### src/rtl/mips_pkg.sv
// Shared encodings for the multicycle MIPS control path: FSM states, opcode/funct
// fields and ALU operation codes.
package mips_pkg;

  typedef enum logic [3:0] {
    S_FETCH    = 4'd0,
    S_DECODE   = 4'd1,
    S_MEMADR   = 4'd2,
    S_MEMREAD  = 4'd3,
    S_MEMWB    = 4'd4,
    S_MEMWRITE = 4'd5,
    S_EXECUTE  = 4'd6,
    S_ALUWB    = 4'd7,
    S_BRANCH   = 4'd8,
    S_ADDIEX   = 4'd9,
    S_ADDIWB   = 4'd10,
    S_JUMP     = 4'd11
  } state_t;

  localparam logic [5:0] OP_RTYPE = 6'b000000;
  localparam logic [5:0] OP_LW    = 6'b100011;
  localparam logic [5:0] OP_SW    = 6'b101011;
  localparam logic [5:0] OP_BEQ   = 6'b000100;
  localparam logic [5:0] OP_ADDI  = 6'b001000;
  localparam logic [5:0] OP_J     = 6'b000010;

  localparam logic [5:0] FN_ADD = 6'b100000;
  localparam logic [5:0] FN_SUB = 6'b100010;
  localparam logic [5:0] FN_AND = 6'b100100;
  localparam logic [5:0] FN_OR  = 6'b100101;
  localparam logic [5:0] FN_SLT = 6'b101010;

  localparam logic [2:0] ALU_AND = 3'b000;
  localparam logic [2:0] ALU_OR  = 3'b001;
  localparam logic [2:0] ALU_ADD = 3'b010;
  localparam logic [2:0] ALU_SUB = 3'b110;
  localparam logic [2:0] ALU_SLT = 3'b111;

  localparam logic [1:0] ALUOP_ADD   = 2'b00;
  localparam logic [1:0] ALUOP_SUB   = 2'b01;
  localparam logic [1:0] ALUOP_FUNCT = 2'b10;

endpackage

### src/rtl/alu_decoder.sv
// Maps the FSM's coarse alu_op and the instruction funct field to an ALU control code.
module alu_decoder
  import mips_pkg::*;
(
  input  logic [1:0] alu_op,
  input  logic [5:0] funct,
  output logic [2:0] alu_control,
  output logic       funct_illegal
);

  always_comb begin
    alu_control   = ALU_ADD;
    funct_illegal = 1'b0;
    case (alu_op)
      ALUOP_SUB:   alu_control = ALU_SUB;
      ALUOP_FUNCT: begin
        case (funct)
          FN_ADD:  alu_control = ALU_ADD;
          FN_SUB:  alu_control = ALU_SUB;
          FN_AND:  alu_control = ALU_AND;
          FN_OR:   alu_control = ALU_OR;
          FN_SLT:  alu_control = ALU_SLT;
          default: funct_illegal = 1'b1;
        endcase
      end
      default:     alu_control = ALU_ADD;
    endcase
  end

endmodule

### src/rtl/multicycle_control.sv
// Moore sequencer for the multicycle MIPS datapath; one shared ALU and memory are
// steered per state, memory states stall on mem_ready.
module multicycle_control
  import mips_pkg::*;
#(
  parameter int CNT_W = 32
) (
  input  logic             clk,
  input  logic             rst,
  input  logic [5:0]       opcode,
  input  logic [5:0]       funct,
  input  logic             zero,
  input  logic             mem_ready,
  output logic             i_or_d,
  output logic             ir_write,
  output logic             mem_write,
  output logic             mem_to_reg,
  output logic             reg_dst,
  output logic             reg_write,
  output logic             alu_src_a,
  output logic [1:0]       alu_src_b,
  output logic [2:0]       alu_control,
  output logic [1:0]       pc_src,
  output logic             pc_en,
  output logic             illegal_instr,
  output logic [3:0]       state,
  output logic [CNT_W-1:0] instr_count
);

  state_t     st, nxt;
  logic [1:0] alu_op;
  logic       funct_illegal;
  logic       ir_w, pc_w, br, mem_w, reg_w, retire;

  alu_decoder u_alu_dec (
    .alu_op        (alu_op),
    .funct         (funct),
    .alu_control   (alu_control),
    .funct_illegal (funct_illegal)
  );

  always_ff @(posedge clk or posedge rst) begin
    if (rst) st <= S_FETCH;
    else     st <= nxt;
  end

  always_ff @(posedge clk or posedge rst) begin
    if (rst)         instr_count <= '0;
    else if (retire) instr_count <= instr_count + {{(CNT_W-1){1'b0}}, 1'b1};
  end

  always_comb begin
    nxt           = st;
    alu_op        = ALUOP_ADD;
    i_or_d        = 1'b0;
    ir_w          = 1'b0;
    pc_w          = 1'b0;
    br            = 1'b0;
    mem_w         = 1'b0;
    reg_w         = 1'b0;
    mem_to_reg    = 1'b0;
    reg_dst       = 1'b0;
    alu_src_a     = 1'b0;
    alu_src_b     = 2'b00;
    pc_src        = 2'b00;
    illegal_instr = 1'b0;
    retire        = 1'b0;
    case (st)
      S_FETCH: begin
        alu_src_b = 2'b01;
        ir_w      = mem_ready;
        pc_w      = mem_ready;
        if (mem_ready) nxt = S_DECODE;
      end
      S_DECODE: begin
        alu_src_b = 2'b11;
        case (opcode)
          OP_LW, OP_SW: nxt = S_MEMADR;
          OP_RTYPE:     nxt = S_EXECUTE;
          OP_BEQ:       nxt = S_BRANCH;
          OP_ADDI:      nxt = S_ADDIEX;
          OP_J:         nxt = S_JUMP;
          default: begin
            illegal_instr = 1'b1;
            nxt           = S_FETCH;
          end
        endcase
      end
      S_MEMADR: begin
        alu_src_a = 1'b1;
        alu_src_b = 2'b10;
        nxt       = (opcode == OP_LW) ? S_MEMREAD : S_MEMWRITE;
      end
      S_MEMREAD: begin
        i_or_d = 1'b1;
        if (mem_ready) nxt = S_MEMWB;
      end
      S_MEMWB: begin
        mem_to_reg = 1'b1;
        reg_w      = 1'b1;
        retire     = 1'b1;
        nxt        = S_FETCH;
      end
      S_MEMWRITE: begin
        i_or_d = 1'b1;
        mem_w  = 1'b1;
        if (mem_ready) begin
          retire = 1'b1;
          nxt    = S_FETCH;
        end
      end
      S_EXECUTE: begin
        alu_src_a = 1'b1;
        alu_op    = ALUOP_FUNCT;
        if (funct_illegal) begin
          illegal_instr = 1'b1;
          nxt           = S_FETCH;
        end else begin
          nxt = S_ALUWB;
        end
      end
      S_ALUWB: begin
        reg_dst = 1'b1;
        reg_w   = 1'b1;
        retire  = 1'b1;
        nxt     = S_FETCH;
      end
      S_BRANCH: begin
        alu_src_a = 1'b1;
        alu_op    = ALUOP_SUB;
        br        = 1'b1;
        pc_src    = 2'b01;
        retire    = 1'b1;
        nxt       = S_FETCH;
      end
      S_ADDIEX: begin
        alu_src_a = 1'b1;
        alu_src_b = 2'b10;
        nxt       = S_ADDIWB;
      end
      S_ADDIWB: begin
        reg_w  = 1'b1;
        retire = 1'b1;
        nxt    = S_FETCH;
      end
      S_JUMP: begin
        pc_src = 2'b10;
        pc_w   = 1'b1;
        retire = 1'b1;
        nxt    = S_FETCH;
      end
      default: nxt = S_FETCH;
    endcase
  end

  // Strobes are masked during reset so a held-ready memory cannot load IR/PC.
  assign ir_write  = ir_w & ~rst;
  assign mem_write = mem_w & ~rst;
  assign reg_write = reg_w & ~rst;
  assign pc_en     = (pc_w | (br & zero)) & ~rst;
  assign state     = st;

endmodule

### config.mk
export PLATFORM = asap7
export DESIGN_NAME = multicycle_control
export DESIGN_NICKNAME = d
export VERILOG_FILES = /design/src/rtl/mips_pkg.sv /design/src/rtl/alu_decoder.sv /design/src/rtl/multicycle_control.sv
export SDC_FILE = /design/constraint.sdc
export NUM_CORES = 1
export LEC_CHECK = 0
export BUFFER_PORTS_ARGS = -buffer_cell BUFx2_ASAP7_75t_R
export CORE_MARGIN = 1.5
export CORE_UTILIZATION = 45
export CORNER = TC
export CTS_BUF_LIST = BUFx8_ASAP7_75t_R
export DETAILED_ROUTE_END_ITERATION = 6
export PLACE_DENSITY = 0.78
export SYNTH_ARGS = -nofsm -noshare
export SYNTH_HDL_FRONTEND = slang
export SYNTH_SLANG_ARGS = --single-unit
### constraint.sdc
# times in ps, capacitances in fF
create_clock -name clk -period 450 [get_ports clk]
set_input_delay 45 -clock clk [delete_from_list [all_inputs] [get_ports clk]]
set_output_delay 45 -clock clk [all_outputs]
set_load 0.5 [all_outputs]
# Word level (Yosys, flattened, before mapping)
# Index checks and enable logic that the tools add are counted.
# classes
add_sub_neg	1
n_eq_ne	26
mux	28
n_bitwise	7
reduce_logical	11
# ops
op	n
$eq A6 B6 Y1 const B	7
$add A32 B1 Y32 const B	1
$pmux W4 S7	1
$pmux W4 S5	1
$eq A4 B3 Y1 const B	4
$eq A4 B4 Y1 const B	4
$mux W1	13
$mux W4	3
$pmux W3 S4	1
$reduce_or A5 Y1	2
$eq A4 B2 Y1 const B	2
$pmux W2 S2	2
$eq A6 B2 Y1 const B	1
$eq A6 B3 Y1 const B	1
$eq A6 B4 Y1 const B	1
$logic_not A6 Y1	1
$mux W3	2
$ne A2 B2 Y1 const B	3
$pmux W1 S2	3
$pmux W2 S3	1
$pmux W3 S2	1
$reduce_or A2 Y1	3
$reduce_or A6 Y1	1
$and A1 B1 Y1	5
9 further kinds	9
# totals
reg_bits	36
input_bits	16
out_inout_bits	52
word_cells	75

# Depth between registers and ports, before layout
# depth
depth_word	6
depth_mapped	7
depth_no_buf	5

# Hierarchy
# Synthesis repeated with hierarchy kept, for this count alone.
# hier_totals
cells_unflattened	250
hier_area_um2	34.905
# modules_own_cells
module	n_inst	cells_each	area_each_um2	seq_area_each_um2
multicycle_control	1	231	33.242	13.647
alu_decoder	1	19	1.662	0.000

# Worst setup path before layout
# Ideal clock, no wire load.
# synth_timing
path_kind	reg-to-reg
from	reg instr_count[1]
to	reg instr_count[29]
setup_ps	24.5
arrival_ps	301.6
required_ps	425.5
setup_slack_ps	123.9
path_stages_with_launch	7
path_buffers	1
period_less_slack_ps	326.1
path_cell_list	DFFASRHQNx1 > OR4x1 > OR5x1 > BUFx3 > OR3x1 > OR5x1 > XNOR2x1
# synth_via
elab_chain_cells	1
# synth_rtl
item	line	source
from (decl)	multicycle_control.sv:27	output logic [CNT_W-1:0] instr_count
from (signal assigned)	multicycle_control.sv:49	else if (retire) instr_count <= instr_count + {{(CNT_W-1){1'b0}}, 1'b1};
$add A32 B1 Y32	multicycle_control.sv:49	
# Every way passes these cells.
# A chain may end at the register's enable or synchronous reset.

# Worst setup path in the final report
# layout_timing
from	reg st[2] (netlist: state[2])
to	out alu_control[0]
# layout_via
elab_chain_cells	4
word_cells_on_any_way	6
cone_classes	eq/ne: 4; mux: 2
# layout_rtl
item	line	source
from (decl)	multicycle_control.sv:30	state_t st, nxt;
from (signal assigned)	multicycle_control.sv:44	else st <= nxt;
$eq A4 B4 Y1 / $eq A4 B3 Y1 (equally long branches)	multicycle_control.sv:68	case (st)
$pmux W2 S2 *	multicycle_control.sv:68	
$eq A2 B2 Y1 / $eq A2 B1 Y1 (equally long branches)	alu_decoder.sv:14	case (alu_op)
$pmux W3 S2 *	alu_decoder.sv:14	
to (decl)	multicycle_control.sv:22	output logic [2:0] alu_control,
# Mark *: on every way between the ends. The rest lies on a longest branch, timed or not.

==> results.txt <==
----------------------------------------------------
[Drt]
  Wire length after detailed routing ... approximately 770 µm
  DRT Pass-1 Iters ... 2
  Routed WL per cell ... 1.84 µm
  Via count ... ~2800
  Number of design rule violations left after detail routing ... 0
  Iteration-0 DRC count of the detailed router ... about 140
  Via count normalized by instance count ... approximately 6.7
  Detailed-routed wire length on M3 ... a little under 400 µm
  M2 wire length ... 253 µm
  Post-route ant nets ... 0
  M4 routed WL ... 76 µm

[Floorplanning]
  Initial Util ... between 40% and 50%
  Floorplan die area ... 138 µm²
  Number of placed I/O pins ... a little under 70
  Chip height ... approximately 12 µm
  Count of standard-cell rows ... 31
  Core Footprint ... between 70 and 80 µm²
  X dimension of the die ... 11.7 µm

[Final layout]
  Post-layout util ... 60.1%
  Share of layout cells above drive strength 1 ... between 30% and 40%
  Area growth from synthesis to layout ... 27.0%
  Diodes inserted ... 0
  Most frequent standard cell in the layout excluding fill and tap cells ... BUFx2
  Net total in the final layout ... 373
  Most frequent cells in the layout ... BUFx2, INVx1, DFFASRHQNx1, TIEHIx1

[Clock tree]
  Hold bufs inserted after CTS ... 0
  Clk Tree Root Cell ... BUFx8
  TritonCTS clock tree ... done
  Maximum number of buffers from clock root to sink ... 2
  Clock latency on the worst-skew pair ... 48 ps
  Cts bufs inserted ... 5
  Clock tree sinks ... 36
  Clock transition time at the flip-flop clock pins of the worst setup and hold paths ... 14 ps
  H-Tree Level Count ... 2
  Cells resized by post-CTS repair ... 0
  Buffers inserted during post-CTS setup optimization ... 0

[Synth]
  Post-synth top flop ... DFFASRHQNx1
  Ys async rst share ... 100%
  Yosys synthesis warning count ... 1
  Syn Inst Count ... 251
  Dominant cells by area after synthesis ... DFFASRHQNx1, XNOR2x2, OR3x1
  Portion of the post-synthesis area used by sequential elements ... between 30 and 40%
  Yosys top cell by area ... DFFASRHQNx1
  Area of the mapped netlist ... 34.5 µm²
  Number of flip-flops and latches in the synthesized netlist ... 36
  Distinct cells, synth ... 31
  Synthesized area per cell ... roughly 0.14 µm²
  Area share of the largest cell type after synthesis ... approximately 40%

[Setup path]
  R2R setup slack ... 108 ps
  Largest fanout on the critical path ... 12
  Worst Path Class, Setup ... reg -> out
  Launch instance of the worst register-to-register path ... state[2]
  Number of cells traversed by the worst register-to-register path ... 7
  Worst R2R End ... instr_count[7]
  CP Data Arrival Time ... between 300 and 400 ps
  Sort of element at the start of the critical path ... flop
  Critical path data required time ... about 410 ps
  Category of the worst setup path capture point ... primary output

[Pwr]
  Pwr per Cell Area ... roughly 7800 nW/µm²
  Power after layout ... around 340 µW
  LEAKAGE ... ~0.034 µW
  Highest ir drop seen on vdd ... 2.39 mV

[STA]
  Final critical delay including setup and external delays ... 371 ps
  Clock tree skew after final layout ... 3.31 ps
  Max Fclk ... approximately 2700 MHz
  Fin. max-slew vios ... 0
  Worst-case headroom to the max-slew limit ... about 47%
  Number of hold violations in the final report ... 0
  Number of setup violations in the final report ... 0
  Worst Hold Slack ... around 40 ps
  Least-Margin Pin Slew ... 170 ps
  RSZ-0062 raised after global routing ... no
  Final worst-path cycle share ... around 80%
  Setup TNS after final layout ... 0 ps

[Placement]
  GP Congestion ... 0.540
  DP HPWL ... between 600 and 700 µm
  Number of buffer cells added on primary ports ... 67

[Run status]
  Run status ... completed

[Global routing]
  Vias in the first global route ... about 2700
  Overall overflow remaining after global route ... 0
  Global routing usage summed across all routing layers ... just under 7%
  Pin count of the biggest net entering global routing ... 22
  Global-route wire length before repair ... ~1300 µm

[Flow run]
  Max-cap viol count ... 0

[Hold path]
  Type of the most critical hold path ... in -> async

----------------------------------------------------
## layer usage
| metal | vias up | track usage [%] | share of wire [%] |
|---|---|---|---|
| M7 | - | 0 | 0 |
| M6 | 0 | 0 | 0 |
| M5 | 0 | 2.73 | 7.0 |
| M4 | 59 | 2.09 | 9.8 |
| M3 | 211 | 14.4 | 50 |
| M2 | 1507 | 14.0 | 33 |
| M1 | 1044 | - | - |
## how the worst max path moves through the flow
stage	start	to	slack, ps	cells after the start
after floorplan	instr_count[1]	instr_count[29]	124	6
after global placement	instr_count[1]	instr_count[29]	120	5
after detailed placement	instr_count[1]	instr_count[29]	114	5
after CTS	state[2]	alu_control[0]	81	7
after global routing	state[2]	alu_control[0]	70	7
final	state[2]	alu_control[0]	79	7
## flip-flops by register name, indices dropped and copies added, names as in the netlist
signal / count
state: 4
instr_count: 32
## metrics by stage
stage,instance area (µm²),worst slack [ps],cells
3_3_place_gp,42.6,120,412
5_1_grt,43.8,69.6,420
2_1_floorplan,36.0,124,286
6_report,43.8,79.3,420
3_5_place_dp,42.6,114,412
4_1_cts,43.8,81.4,420
## kinds of logic (layout without fill, tap and decap cells)
kind of cell           after synthesis  in the layout  synth area share, %
other                                1             36                0.127
XOR/XNOR                            33             33                 15.5
flip-flops                          36             36                 39.6
AO/OA/AOI/OAI                       27             27                 9.10
buffers and inverters               56            128                 8.00
AND/OR/NAND/NOR                     98             98                 27.6
## final cells by class
class                      count  area, µm²
clock inverter                 2      0.117
tie                           36       1.57
inverter                      46       2.01
fill                         406       29.0
clock buffer                   6       1.05
timing repair buffer          74       5.55
multi-input combinational    158       18.0
sequential                    36       13.6
tap                           62       1.81
## critical path, cell delays in order (launching register included)
cell and delay [ps]:
DFFASRHQNx1 56, BUFx3 31, INVx1 35, AND2x2 36
AND4x1 38, AND4x1 36, AO32x1 27, BUFx2 19
## synthesized netlist by cell type (2+ instances only)
cell type and count:
INVx1 46, DFFASRHQNx1 36, OR3x1 28, XNOR2x2 28, OR4x1 19, AND3x1 14
OR5x1 13, BUFx2 9, AND2x2 7, AO21x1 7, OAI21x1 5, NAND2x1 4
NOR2x1 4, XNOR2x1 4, AND4x1 3, NOR3x1 3, AO32x1 2, AO33x2 2
OA211x2 2, OA21x2 2, OA22x2 2, OR2x2 2
## power by group
part / switching [µW] / leakage [µW] / internal [µW]
Combinational: 83.8 / 0.0271 / 82.6
Sequential: 11.8 / 0.00550 / 81.9
Clock: 33.2 / 0.00153 / 46.3
Note: power is estimated with default switching activity, not from simulation.
